File: config.mk
export PLATFORM = ihp-sg13g2
export DESIGN_NAME = bin_decode_sequencer
export DESIGN_NICKNAME = d
export VERILOG_FILES = /design/src/rtl/bin_decode_sequencer_pkg.sv /design/src/rtl/bin_decode_sequencer_byte_fifo.sv /design/src/rtl/bin_decode_sequencer.sv
export SDC_FILE = /design/constraint.sdc
export NUM_CORES = 1
export LEC_CHECK = 0
export ABC_AREA = 1
export BUFFER_PORTS_ARGS = -buffer_cell sg13g2_buf_1
export CAP_MARGIN = 20
export CORE_UTILIZATION = 40
export CTS_CLUSTER_DIAMETER = 60
export DETAILED_ROUTE_END_ITERATION = 16
export HOLD_SLACK_MARGIN = 0.02
export PLACE_DENSITY = 0.66
export RECOVER_POWER = 25
export SLEW_MARGIN = 30
export SYNTH_ARGS = -nofsm -noshare
export SYNTH_HDL_FRONTEND = slang
export SYNTH_SLANG_ARGS = --single-unit
File: constraint.sdc
create_clock -name clk -period 2.65 [get_ports clk]
set_input_delay 0.265 -clock clk [delete_from_list [all_inputs] [get_ports clk]]
set_output_delay 0.265 -clock clk [all_outputs]
set_load 0.03 [all_outputs]
File: src/rtl/bin_decode_sequencer_pkg.sv
// Shared types and constants for the CABAC bin decode sequencer slice.
package bin_decode_sequencer_pkg;

    localparam int BIN_WIDTH_DEF      = 3;
    localparam int FIFO_DEPTH_DEF     = 4;
    localparam int BINS_CNT_WIDTH     = 32;
    localparam int BYTES_CNT_WIDTH    = 24;

    // Arithmetic decoder start-of-slice values, shared with the decoder instance.
    localparam logic [8:0]        DEC_INIT_RANGE       = 9'd510;
    localparam logic signed [4:0] DEC_INIT_BITS_NEEDED = -5'sd8;

    typedef enum logic [0:0] {
        WAIT_DATA = 1'b0,
        RUN       = 1'b1
    } seq_state_t;

    function automatic logic [1:0] result_n_bin(input logic bypass, input logic [1:0] n_bin);
        logic [1:0] n_s;
        if (bypass) begin
            n_s = n_bin;
        end else begin
            n_s = 2'd1;
        end
        return n_s;
    endfunction

endpackage

File: src/rtl/bin_decode_sequencer_byte_fifo.sv
// Small byte FIFO feeding the arithmetic decoder; head is 0 while empty.
module byte_fifo
    import bin_decode_sequencer_pkg::*;
#(
    parameter int DEPTH = FIFO_DEPTH_DEF
) (
    input  logic                    clk,
    input  logic                    reset,
    input  logic                    clear,
    input  logic                    push,
    input  logic [7:0]              push_data,
    input  logic                    pop,
    output logic [7:0]              head,
    output logic [$clog2(DEPTH):0]  count
);
    localparam int PTR_W = $clog2(DEPTH);

    logic [7:0]       mem_r [DEPTH];
    logic [PTR_W-1:0] wr_ptr_r;
    logic [PTR_W-1:0] rd_ptr_r;
    logic [PTR_W:0]   count_r;

    // Byte storage write port.
    always_ff @(posedge clk) begin
        if (push && !clear) begin
            mem_r[wr_ptr_r] <= push_data;
        end
    end

    // Pointers and occupancy; pointers wrap naturally since DEPTH is a power of two.
    always_ff @(posedge clk or posedge reset) begin
        if (reset) begin
            wr_ptr_r <= '0;
            rd_ptr_r <= '0;
            count_r  <= '0;
        end else if (clear) begin
            wr_ptr_r <= '0;
            rd_ptr_r <= '0;
            count_r  <= '0;
        end else begin
            if (push) begin
                wr_ptr_r <= wr_ptr_r + PTR_W'(1);
            end
            if (pop) begin
                rd_ptr_r <= rd_ptr_r + PTR_W'(1);
            end
            case ({push, pop})
                2'b10:   count_r <= count_r + (PTR_W+1)'(1);
                2'b01:   count_r <= count_r - (PTR_W+1)'(1);
                default: count_r <= count_r;
            endcase
        end
    end

    // Head byte presented to the decoder.
    always_comb begin
        if (count_r != '0) begin
            head = mem_r[rd_ptr_r];
        end else begin
            head = 8'h00;
        end
    end

    assign count = count_r;

endmodule

File: src/rtl/bin_decode_sequencer.sv
// Sequences CABAC bin-decode commands so a renormalisation byte is always buffered,
// gates the decoder update and registers its result plus status counters.
module bin_decode_sequencer
    import bin_decode_sequencer_pkg::*;
#(
    parameter int BIN_WIDTH  = BIN_WIDTH_DEF,
    parameter int FIFO_DEPTH = FIFO_DEPTH_DEF
) (
    input  logic                       clk,
    input  logic                       reset,
    input  logic                       flush,
    input  logic                       bs_valid,
    output logic                       bs_ready,
    input  logic [7:0]                 bs_data,
    input  logic                       cmd_valid,
    output logic                       cmd_ready,
    input  logic                       cmd_bypass,
    input  logic [1:0]                 cmd_n_bin,
    input  logic [7:0]                 cmd_pstate,
    output logic                       dec_enable,
    output logic                       dec_bypass,
    output logic [1:0]                 dec_n_bin,
    output logic [7:0]                 dec_pstate,
    output logic [7:0]                 dec_data,
    input  logic                       dec_request_byte,
    input  logic [BIN_WIDTH-1:0]       dec_bin,
    output logic                       out_valid,
    input  logic                       out_ready,
    output logic [BIN_WIDTH-1:0]       out_bin,
    output logic [1:0]                 out_n_bin,
    output logic [BINS_CNT_WIDTH-1:0]  bins_decoded,
    output logic [BYTES_CNT_WIDTH-1:0] bytes_consumed,
    output logic                       cmd_err
);
    localparam int CNT_W = $clog2(FIFO_DEPTH) + 1;
    localparam logic [CNT_W-1:0] DEPTH_CNT = CNT_W'(FIFO_DEPTH);

    seq_state_t                 state_r;
    seq_state_t                 next_state_s;
    logic [CNT_W-1:0]           fifo_count_s;
    logic [7:0]                 fifo_head_s;
    logic                       push_s;
    logic                       pop_s;
    logic                       accept_s;
    logic                       bad_cmd_s;
    logic                       good_cmd_s;
    logic                       cmd_ready_s;
    logic                       bs_ready_s;
    logic                       out_valid_r;
    logic [BIN_WIDTH-1:0]       out_bin_r;
    logic [1:0]                 out_n_bin_r;
    logic [BINS_CNT_WIDTH-1:0]  bins_decoded_r;
    logic [BYTES_CNT_WIDTH-1:0] bytes_consumed_r;
    logic                       cmd_err_r;

    // dec_request_byte only reaches pop_s, never the ready terms.
    assign push_s     = bs_valid && bs_ready_s;
    assign accept_s   = cmd_valid && cmd_ready_s;
    assign bad_cmd_s  = accept_s && cmd_bypass && (cmd_n_bin == 2'd0);
    assign good_cmd_s = accept_s && !bad_cmd_s;
    assign pop_s      = good_cmd_s && dec_request_byte;

    byte_fifo #(.DEPTH(FIFO_DEPTH)) u_byte_fifo (
        .clk       (clk),
        .reset     (reset),
        .clear     (flush),
        .push      (push_s),
        .push_data (bs_data),
        .pop       (pop_s),
        .head      (fifo_head_s),
        .count     (fifo_count_s)
    );

    // State register.
    always_ff @(posedge clk or posedge reset) begin
        if (reset) begin
            state_r <= WAIT_DATA;
        end else begin
            state_r <= next_state_s;
        end
    end

    // Next state: the push edge itself moves us to RUN so ready follows one edge later.
    always_comb begin
        next_state_s = state_r;
        if (flush) begin
            next_state_s = WAIT_DATA;
        end else begin
            case (state_r)
                WAIT_DATA: begin
                    if (push_s || (fifo_count_s != '0)) begin
                        next_state_s = RUN;
                    end else begin
                        next_state_s = WAIT_DATA;
                    end
                end
                RUN: begin
                    if (pop_s && !push_s && (fifo_count_s == CNT_W'(1))) begin
                        next_state_s = WAIT_DATA;
                    end else begin
                        next_state_s = RUN;
                    end
                end
                default: next_state_s = WAIT_DATA;
            endcase
        end
    end

    // Handshake and decoder control outputs.
    always_comb begin
        cmd_ready_s = (state_r == RUN) && (fifo_count_s != '0)
                      && (!out_valid_r || out_ready) && !flush;
        bs_ready_s  = (fifo_count_s < DEPTH_CNT) && !flush;
        dec_enable  = good_cmd_s;
        dec_data    = fifo_head_s;
        if (accept_s) begin
            dec_bypass = cmd_bypass;
            dec_n_bin  = cmd_n_bin;
            dec_pstate = cmd_pstate;
        end else begin
            dec_bypass = 1'b0;
            dec_n_bin  = 2'd0;
            dec_pstate = 8'h00;
        end
    end

    // Result register, status counters and sticky error.
    always_ff @(posedge clk or posedge reset) begin
        if (reset) begin
            out_valid_r      <= 1'b0;
            out_bin_r        <= '0;
            out_n_bin_r      <= 2'd0;
            bins_decoded_r   <= '0;
            bytes_consumed_r <= '0;
            cmd_err_r        <= 1'b0;
        end else if (flush) begin
            out_valid_r      <= 1'b0;
            out_bin_r        <= '0;
            out_n_bin_r      <= 2'd0;
            bins_decoded_r   <= '0;
            bytes_consumed_r <= '0;
            cmd_err_r        <= 1'b0;
        end else begin
            if (good_cmd_s) begin
                out_valid_r    <= 1'b1;
                out_bin_r      <= dec_bin;
                out_n_bin_r    <= result_n_bin(cmd_bypass, cmd_n_bin);
                bins_decoded_r <= bins_decoded_r
                                  + BINS_CNT_WIDTH'(result_n_bin(cmd_bypass, cmd_n_bin));
            end else if (out_ready) begin
                out_valid_r <= 1'b0;
            end else begin
                out_valid_r <= out_valid_r;
            end
            if (pop_s) begin
                bytes_consumed_r <= bytes_consumed_r + BYTES_CNT_WIDTH'(1);
            end
            if (bad_cmd_s) begin
                cmd_err_r <= 1'b1;
            end
        end
    end

    assign cmd_ready      = cmd_ready_s;
    assign bs_ready       = bs_ready_s;
    assign out_valid      = out_valid_r;
    assign out_bin        = out_bin_r;
    assign out_n_bin      = out_n_bin_r;
    assign bins_decoded   = bins_decoded_r;
    assign bytes_consumed = bytes_consumed_r;
    assign cmd_err        = cmd_err_r;

endmodule

==> qor.yml, run 1 <==
route:
  wire_per_inst_microns: 23.1
  vias_per_cell: 5.62
  wirelength_mm: 18.5
  drc_errors: 0
  drtIter0Drc: 226
  ant_nets: 0
  dr.pass1.iters: 4
  via_count: 4498
finish:
  nets: 823
  fin_util_pct: 48.7
  final_cells: 801
  mostFrequentLayoutCell: "buf_1"
  final_area_sq_um: 11200
  area_growth_syn_to_layout_pct: 19.7
  final_cell_mix: "152 x buf_1, 103 x dfrbpq_1, 88 x nand2_1, 83 x inv_1, 67 x o21ai_1"
  drive_gt1_share_pct: 5.74
  antenna_cells: 0
yosys:
  synthDistinctLibCells: 30
  synthesis.area_sq_um: 9390
  netlist_instances: 619
  synth_largest_area_cell: "dfrbpq_1"
  syn_area_per_cell_sq_um: 15.2
  synthTopCellsByArea: "dfrbpq_1 54%, nand2_1 6.8%, o21ai_1 6.5%"
  synth-seq-cells: 103
  synth_top_area_share_pct: 53.7
  yosysSeqAreaShare_pct: 53.7
  yosys_warnings: 1
clock_network:
  cts.clk_slew.worst_paths_ns: 0.03
  cts-hold-fix-buffers: 0
  clk_latency_ns: 0.30
  tritoncts: "done"
  cts_resized: 0
  htree_levels: 4
  cts_setup_buffers: 0
  clock_path_buffers: 2
  cts_sinks: 103
  cts_root_buf: "buf_8"
  cts_made_buffers: 17
critical_path:
  critPathRequiredTime_ns: 2.81
  worstSetupPathType: "flip-flop to flip-flop"
  worstPathArrival_ns: 2.03
  cp.depth: 11
  path_delay_family: "simple AND/OR/NAND/NOR gates"
  cpMostUsedCell: "nand2_2"
  cp_num_buf_inv: 2
  path_cells: "nor3_2 -> nor3_1 -> nand2_2 -> nor2b_2 -> nand2_2 -> buf_1 -> nor3_2 -> nand2_2 -> inv_1 -> nor2_1 -> nor3_1"
  crit_slowest_cell: "dfrbpq_1"
  start_kind: "flip-flop"
  max_stage_delay_ns: 0.25
  critPathCaptureType: "flip-flop"
  r2r_cells: 11
  path_max_fanout: 8
floorplanning:
  fp.dieArea_sq_um: 35400
  rows: 40
  design.core.area_sq_um: 23100
  start_util_pct: 40.7
  ios: 114
  die_x_microns: 188
  dieHeight_microns: 188
  nWellTaps: 0
pwr:
  irDropWorstVdd_uv: 4150
  power.density_nw_per_um2: 392
  p_total_mw: 4.41
  p_leak_nw: 792
timing:
  drv_slew: 0
  slew_headroom_pct: 82.6
  finClkSkew_ns: 0.00700
  finalHoldViolCount: 0
  final-setup-viol-count: 0
  rsz0062_at_grt: "false"
  drv_fanout: 1
  period_share_pct: 70.7
  period_needed_ns: 1.87
  setup_tns_ns: 0
  tightest_slew_ns: 0.437
  clock.fmax_mhz: 533
worst_hold_path:
  holdPathStages: 3
  hp-class: "input port to flip-flop"
place:
  port_buffers: 113
  dpl.hpwl_mm: 15.0
  routabilityCongestion: 0.520
  postPlaceCellArea_sq_um: 10400
  place_inst: 775
status:
  status: "complete, but fails checks"
  violations: "fanout limit"
grt:
  grt_pass1_wl_mm: 29.7
  grt_pass1_vias: 4583
  grt_overflow: 0
  antenna_found_initial: 0
  grt_use_total_pct: 7.21
  grt_max_degree: 17
run:
  drv_cap: 0
## per-layer routing
| metal | GRT usage, % | routed length (microns) | vias up |
|---|---|---|---|
| Metal5 | 0 | 0 | - |
| Metal4 | 0 | 307 | 0 |
| Metal3 | 11.4 | 8150 | 61 |
| Metal2 | 18.1 | 10000 | 2021 |
| Metal1 | - | - | 2416 |
## final cells by class
cell class              count  area (sq um)
fillers                  1384         11800
flip-flops and latches    103          5050
multi-input cells         410          3620
repair buffers            152          1100
clock buffers              17           749
inverters                  78           443
tie cells                  32           232
clock inverters             9          49.0
## Yosys cell counts (all sizes together)
| cell | count |
|---|---|
| a22oi | 2 |
| nor3 | 44 |
| and3 | 6 |
| nor2b | 28 |
| inv | 78 |
| nand2b | 20 |
| tiehi | 1 |
| nand4 | 7 |
| dfrbpq | 103 |
| xnor2 | 1 |
| a21o | 2 |
| nand2 | 96 |
| and2 | 1 |
| buf | 27 |
| or2 | 3 |
| nor4 | 3 |
| o21ai | 67 |
| nor2 | 56 |
| a21oi | 42 |
| nand3 | 32 |
## worst reg2reg max path: cells and delay by family (launching register included)
family	cells	stage delay, ns
DFF	1	0.25
and+or+nand+nor	9	1.23
buffers and inverters	2	0.27
## kinds of logic (layout without fill, tap and decap cells)
logic type | after synthesis | after routing | share of synthesized area (%)
XOR/XNOR | 1 | 1 | 0.155
other | 1 | 32 | 0.0773
AO/OA/AOI/OAI | 113 | 113 | 11.1
flip-flops | 103 | 103 | 53.7
AND/OR/NAND/NOR | 296 | 296 | 27.4
buffers and inverters | 105 | 256 | 7.56
## power by group
part / total (mW) / switching [mW] / internal [mW]
clock network: 1.37 / 0.454 / 0.914
registers: 2.51 / 0.0892 / 2.42
logic: 0.527 / 0.339 / 0.187
## state kept, by name (all words and copies together) (netlist names)
register              count
bins_decoded             32
bytes_consumed           24
cmd_err                   1
out_bin                   3
out_n_bin                 2
out_valid                 1
state_r                   1
u_byte_fifo.count         3
u_byte_fifo.mem_r        32
u_byte_fifo.rd_ptr_r      2
u_byte_fifo.wr_ptr_r      2
## per-stage QoR
step	hold slack [ns]	worst slack, ns
finish	0.134	0.775
detailed placement	0.280	0.651
floorplan	0.266	0.939
global placement	0.276	0.750
CTS	0.106	0.849
global route	0.115	0.576
## final timing paths
check                                                   from                             endpoint  slack (ns)
max                         u_byte_fifo.count[0]$_DFFE_PP0P_       bytes_consumed[15]$_DFFE_PP0P_        0.78
min                                               dec_bin[1]               out_bin[1]$_DFFE_PP0P_        0.13
max reg2reg                 u_byte_fifo.count[0]$_DFFE_PP0P_       bytes_consumed[15]$_DFFE_PP0P_        0.78
min reg2reg                u_byte_fifo.mem_r[0][6]$_DFFE_PP_    u_byte_fifo.mem_r[0][6]$_DFFE_PP_        0.29
max in group asynchronous                              reset  u_byte_fifo.wr_ptr_r[0]$_DFFE_PP0P_        1.69
min in group asynchronous                              reset         bins_decoded[10]$_DFFE_PP0P_        0.25
(Power assumes the default switching activity.)
==> inputs of run 2 (changes only) <==
clock period = 1.86 ns   (was 2.65 ns; I/O delays follow)
==> qor.yml, run 2 (synthesized netlist as in run 1, its figures left out) <==
critical_path:
  r2r_cells: 10  # -1
  start_kind: "flip-flop"
  path_max_fanout: 8  # unchanged
  max_stage_delay_ns: 0.23  # -0.02 ns
  cp.depth: 7  # -4
  critPathCaptureType: "output port"
  cp_num_buf_inv: 3  # +1
  worstPathArrival_ns: 1.50  # -0.53 ns
  crit_slowest_cell: "dfrbpq_1"
  cpMostUsedCell: "buf_1"
  critPathRequiredTime_ns: 1.67  # -1.14 ns
  worstSetupPathType: "flip-flop to output port"
  path_cells: "nor3_2 -> nor3_2 -> nand2_2 -> nor2b_2 -> buf_1 -> buf_1 -> buf_1"
  path_delay_family: "buffers and inverters"
timing:
  setup_tns_ns: 0  # unchanged
  finClkSkew_ns: 0.00485  # -0.00215 ns
  slew_headroom_pct: 88.3  # +5.7 points
  period_needed_ns: 1.68
  final-setup-viol-count: 0  # unchanged
  drv_slew: 0  # unchanged
  rsz0062_at_grt: "false"
  finalHoldViolCount: 0  # unchanged
  drv_fanout: 1  # unchanged
  tightest_slew_ns: 0.293  # -0.144 ns
  period_share_pct: 90.4
  clock.fmax_mhz: 595
pwr:
  p_sw_mw: 1.26  # +43%
  pwr-share-seq_pct: 56.9  # about the same
  irDropWorstVdd_uv: 5750  # +39%
  p_leak_nw: 792  # about the same
  clock_power_share_pct: 31.1  # about the same
  p_int_mw: 5.03  # +43%
  power.density_nw_per_um2: 556  # +42%
  combPwrFrac_pct: 12.0  # about the same
  power_switching_share_pct: 20.0  # about the same
grt:
  grt_use_total_pct: 7.24  # +0.027 points
  antenna_found_initial: 0  # unchanged
  grt_overflow: 0  # unchanged
  grt_max_degree: 17  # unchanged
  grt_pass1_wl_mm: 29.7  # about the same
  grt_pass1_vias: 4498  # -1.9%
finish:
  area_growth_syn_to_layout_pct: 20.4
  drive_gt1_share_pct: 5.94  # +0.20 points
  mostFrequentLayoutCell: "buf_1"
  final_cells: 808  # +0.87%
  final_cell_mix: "158 x buf_1, 103 x dfrbpq_1, 88 x nand2_1, 83 x inv_1, 67 x o21ai_1"
  antenna_cells: 0  # unchanged
  nets: 830  # +0.85%
  fill_cells: 1358  # -1.9%
route:
  via_count: 4591  # +2.1%
  wirelength_mm: 18.9  # +2.0%
  dr.pass1.iters: 4  # unchanged
  vias_per_cell: 5.68  # +1.2%
  drc_errors: 0  # unchanged
  routedLengthmetal2_mm: 10.3  # +2.4%
  wl_metal3_mm: 8.14  # -0.15%
  ant_nets: 0  # unchanged
  wire_per_inst_microns: 23.4  # +1.1%
  wl_metal4_microns: 432  # +41%
  drtIter0Drc: 282  # +25%
floorplanning:
  ios: 114  # unchanged
  nWellTaps: 0  # unchanged
  dieHeight_microns: 188  # unchanged
  rows: 40  # unchanged
  design.core.area_sq_um: 23100  # unchanged
  die_x_microns: 188  # unchanged
  fp.dieArea_sq_um: 35400  # unchanged
  start_util_pct: 40.7  # unchanged
worst_hold_path:
  holdPathStages: 3  # unchanged
  hp-class: "input port to flip-flop"
run:
  drv_cap: 0  # unchanged
clock_network:
  clk_latency_ns: 0.30  # about the same
  cts_resized: 0  # unchanged
  cts_made_buffers: 17  # unchanged
  htree_levels: 4  # unchanged
  cts-hold-fix-buffers: 0  # unchanged
  cts_setup_buffers: 0  # unchanged
  cts_root_buf: "buf_8"
  cts.clk_slew.worst_paths_ns: 0.03  # about the same
  clock_path_buffers: 2  # unchanged
  tritoncts: "done"
  cts_sinks: 103  # unchanged
status:
  violations: "fanout limit"
  status: "complete, but fails checks"
place:
  dpl.hpwl_mm: 14.9  # -0.53%
  place_inst: 782  # +0.90%
  routabilityCongestion: 0.522  # +0.23%
  port_buffers: 113  # unchanged
==> run 2: changes by cell type in the layout (fill, tap and decap cells not counted) <==
cell    delta
buf_1      +6
buf_2      +1
nor3_1     -1
nor3_2     +1
==> run 2: area by class of cell <==
class                      count  area [sq um]  share of cell area [%]
sequential                   103          5050                    44.7
clock buffer                  17           749                    6.63
timing repair buffer         159          1160                    10.2
multi-input combinational    410          3630                    32.1
inverter                      78           443                    3.92
clock inverter                 9          49.0                   0.434
tie                           32           232                    2.06
==> run 2: final timing paths <==
| path | start | endpoint | slack, ns |
|---|---|---|---|
| max in group asynchronous | reset | bins_decoded[14]$_DFFE_PP0P_ | 1.07 |
| setup / recovery | u_byte_fifo.count[0]$_DFFE_PP0P_ | dec_enable | 0.18 |
| setup reg to reg | bins_decoded[4]$_DFFE_PP0P_ | bins_decoded[31]$_DFFE_PP0P_ | 0.19 |
| hold reg to reg | u_byte_fifo.mem_r[2][3]$_DFFE_PP_ | u_byte_fifo.mem_r[2][3]$_DFFE_PP_ | 0.29 |
| hold / removal | dec_bin[2] | out_bin[2]$_DFFE_PP0P_ | 0.06 |
| min in group asynchronous | reset | bytes_consumed[21]$_DFFE_PP0P_ | 0.22 |
==> run 2: metrics by stage <==
| stage | util (%) | setup WS (ns) | instance area, sq um | hold slack (ns) | total power [mW] |
|---|---|---|---|---|---|
| floorplan | - | 0.228 | 9610 | 0.266 | 4.15 |
| global placement | 45.5 | 0.212 | 10500 | 0.275 | 4.33 |
| detailed placement | 45.5 | 0.160 | 10500 | 0.280 | 4.36 |
| CTS | 49.0 | 0.153 | 11300 | 0.0428 | 6.34 |
| global route | 49.0 | 0.0216 | 11300 | 0.0540 | 6.53 |
| finish | 49.0 | 0.178 | 11300 | 0.0591 | 6.29 |
==> run 2: layer usage <==
layer	GRT usage, %	part of all wire, %	vias to the layer above
Metal1	-	-	2433
Metal2	18.8	55	2074
Metal5	0	0.026	-
Metal4	0.0503	2.3	3
Metal3	11.0	43	81
==> run 2: power groups by stage <==
stage	clock network (mW)	logic (mW)	registers (mW)
floorplan	0	0.566	3.58
global placement	0	0.738	3.60
detailed placement	0	0.758	3.61
CTS	2.00	0.763	3.58
global route	2.08	0.840	3.60
finish	1.95	0.756	3.58
==> run 2: tightest hold or removal path: stages <==
cell and delay [ns]:
buf_1 0.05, inv_1 0.03, o21ai_1 0.05
==> inputs of run 3 (changes only) <==
CELL_PAD_IN_SITES_DETAIL_PLACEMENT = 2   (was default)
CELL_PAD_IN_SITES_GLOBAL_PLACEMENT = 2   (was default)
CORE_UTILIZATION = 32   (was 40)
PLACE_DENSITY = 0.82   (was 0.66)
clock period = 1.5 ns   (was 1.86 ns; I/O delays follow)
==> qor.yml, run 3 (synthesized netlist as in run 1, its figures left out) <==
status:
  status: "complete, but fails checks"
  violations: "fanout limit, setup timing"
timing:
  drv_fanout: 1  # unchanged
  slew_headroom_pct: 90.3  # +2.0 points
  setup_tns_ns: -0.0533  # -0.0533 ns
  worst_slack_ns: -0.0241  # -0.202 ns
  tightest_slew_ns: 0.243  # -0.0495 ns
  period_needed_ns: 1.52
  drv_slew: 0  # unchanged
  finClkSkew_ns: 0.00409  # -0.000757 ns
  period_share_pct: 102
  finalHoldViolCount: 0  # unchanged
  final-setup-viol-count: 4  # +4
  clock.fmax_mhz: 656
  rsz0062_at_grt: "true"
grt:
  grt_pass1_vias: 5286  # +18%
  antenna_found_initial: 0  # unchanged
  grt_max_degree: 17  # unchanged
  grt_use_total_pct: 7.61  # +0.37 points
  grt_overflow: 0  # unchanged
  grt_pass1_wl_mm: 37.1  # +25%
finish:
  nets: 920  # +11%
  final_cell_mix: "213 x buf_1, 91 x dfrbpq_1, 78 x nand2_1, 73 x inv_1, 67 x o21ai_1"
  mostFrequentLayoutCell: "buf_1"
  drive_gt1_share_pct: 16.6  # +11 points
  fill_cells: 1937  # +43%
  antenna_cells: 0  # unchanged
  area_growth_syn_to_layout_pct: 32.7
clock_network:
  cts_root_buf: "buf_8"
  cts.clk_slew.worst_paths_ns: 0.03  # about the same
  cts_made_buffers: 17  # unchanged
  clock_path_buffers: 2  # unchanged
  cts_sinks: 103  # unchanged
  clk_latency_ns: 0.30  # about the same
  htree_levels: 4  # unchanged
  tritoncts: "done"
route:
  dr.pass1.iters: 4  # unchanged
  wirelength_mm: 26.0  # +38%
  via_count: 5088  # +11%
  wire_per_inst_microns: 28.9  # +24%
  ant_nets: 0  # unchanged
  drc_errors: 0  # unchanged
  drtIter0Drc: 280  # -0.71%
  vias_per_cell: 5.67  # -0.28%
critical_path:
  critPathCaptureType: "flip-flop"
  worstReg2RegEnd: "bins_decoded[16]$_DFFE_PP0P_"
  crit_slowest_cell: "dfrbpq_2"
  worstSetupPathType: "flip-flop to flip-flop"
  max_stage_delay_ns: 0.20  # -0.03 ns
  path_cells: "nand2_2 -> nor2_2 -> nand3_1 -> nor3_2 -> buf_1 -> buf_2 -> nand3_1 -> nor2_2 -> inv_2 -> nor2b_2 -> nor2_1 -> nor3_1"
  path_delay_family: "simple AND/OR/NAND/NOR gates"
  reg2reg_slack_ns: -0.02  # -0.21 ns
  cp_num_buf_inv: 3  # unchanged
  r2r_cells: 12  # +2
  path_max_fanout: 4  # -4
  critPathRequiredTime_ns: 1.66  # about the same
  worstPathArrival_ns: 1.68  # +0.18 ns
  start_kind: "flip-flop"
  reg2reg_from: "bins_decoded[3]$_DFFE_PP0P_"
pwr:
  p_sw_mw: 1.68  # +33%
  power.density_nw_per_um2: 642  # +15%
  power_switching_share_pct: 21.0  # +1.0 points
  p_total_mw: 7.99  # +27%
  pwr-share-seq_pct: 55.5  # -1.4 points
  combPwrFrac_pct: 13.7  # +1.7 points
  clock_power_share_pct: 30.8  # -0.3 points
  p_leak_nw: 1040  # +31%
  irDropWorstVdd_uv: 15500  # +170%
  p_int_mw: 6.31  # +26%
place:
  dpl.hpwl_mm: 18.6  # +25%
  routabilityCongestion: 0.475  # -9.0%
  port_buffers: 113  # unchanged
floorplanning:
  dieHeight_microns: 206  # +9.6%
  design.core.area_sq_um: 28400  # +23%
  ios: 114  # unchanged
  start_util_pct: 33.0  # -7.6 points
  nWellTaps: 0  # unchanged
  fp.dieArea_sq_um: 42600  # +20%
  die_x_microns: 206  # +9.6%
  rows: 44  # +10%
worst_hold_path:
  min_to: "u_byte_fifo.mem_r[3][2]$_DFFE_PP_"
  hp-class: "input port to flip-flop"
  holdPathStages: 3  # unchanged
  hold_start: "bs_data[2]"
run:
  drv_cap: 0  # unchanged
==> run 3: cell types whose count changed in the layout (fill, tap and decap cells not counted), sizes merged <==
| cell | delta |
|---|---|
| buf | +86 |
| dlygate4sd3 | +4 |
==> run 3: worst reg2reg max path, stage by stage, from the launching register on <==
cell and delay (ns):
dfrbpq_2 0.20, nand2_2 0.07, nor2_2 0.08, nand3_1 0.15, nor3_2 0.14, buf_1 0.11
buf_2 0.11, nand3_1 0.12, nor2_2 0.11, inv_2 0.07, nor2b_2 0.07, nor2_1 0.04
nor3_1 0.11
==> run 3: power groups by stage <==
stage / registers (mW) / clock network (mW) / logic (mW)
2_1_floorplan: 4.44 / 0 / 0.702
3_3_place_gp: 4.45 / 0 / 0.964
3_5_place_dp: 4.47 / 0 / 1.01
4_1_cts: 4.44 / 2.50 / 1.04
5_1_grt: 4.48 / 2.61 / 1.23
6_report: 4.44 / 2.46 / 1.09
==> run 3: area by class of cell <==
class / count / area (sq um) / share of cell area (%)
repair buffers: 249 / 2040 / 16.4
clock buffers: 17 / 749 / 6.02
flip-flops and latches: 103 / 5070 / 40.7
tie cells: 32 / 232 / 1.86
inverters: 78 / 472 / 3.79
clock inverters: 9 / 49.0 / 0.393
multi-input cells: 410 / 3850 / 30.9
==> run 3: worst max-delay path by stage <==
stage / startpoint / to / slack [ns] / cells past startpoint
floorplan: u_byte_fifo.count[0]$_DFFE_PP0P_ / bytes_consumed[16]$_DFFE_PP0P_ / -0.03 / 13
global placement: flush / u_byte_fifo.count[2]$_DFFE_PP0P_ / 0.04 / 12
detailed placement: flush / bins_decoded[10]$_DFFE_PP0P_ / -0.17 / 15
CTS: out_valid$_DFFE_PP0P_ / dec_pstate[1] / 0.002 / 7
global route: bins_decoded[3]$_DFFE_PP0P_ / bins_decoded[16]$_DFFE_PP0P_ / -0.17 / 12
finish: bins_decoded[3]$_DFFE_PP0P_ / bins_decoded[16]$_DFFE_PP0P_ / -0.02 / 12
==> run 3: per-stage QoR <==
stage	hold WS (ns)	util, %	cells	area, sq um	worst slack, ns
global placement	0.276	37.7	806	10700	0.0385
floorplan	0.260	-	650	9620	-0.0299
detailed placement	0.280	37.7	806	10700	-0.165
finish	0.0878	43.8	898	12500	-0.0241
global route	0.0954	43.8	898	12500	-0.173
CTS	0.0241	41.2	847	11700	0.00150
==> run 3: timing repair <==
item                                    in CTS  in global routing
resized for setup                           15                 87
hold buffers                                 2                  2
pin swaps                                    9                 24
setup buffers                               13                 50
endpoints found under the hold margin        2                  2
endpoints found under the setup margin      29                 58
==> run 3: metal layers <==
layer | track usage, % | vias up | routed length [microns]
Metal1 | - | 2621 | -
Metal2 | 20.3 | 2409 | 15500
Metal3 | 11.1 | 58 | 10200
Metal4 | 0 | 0 | 275
Metal5 | 0 | - | 0
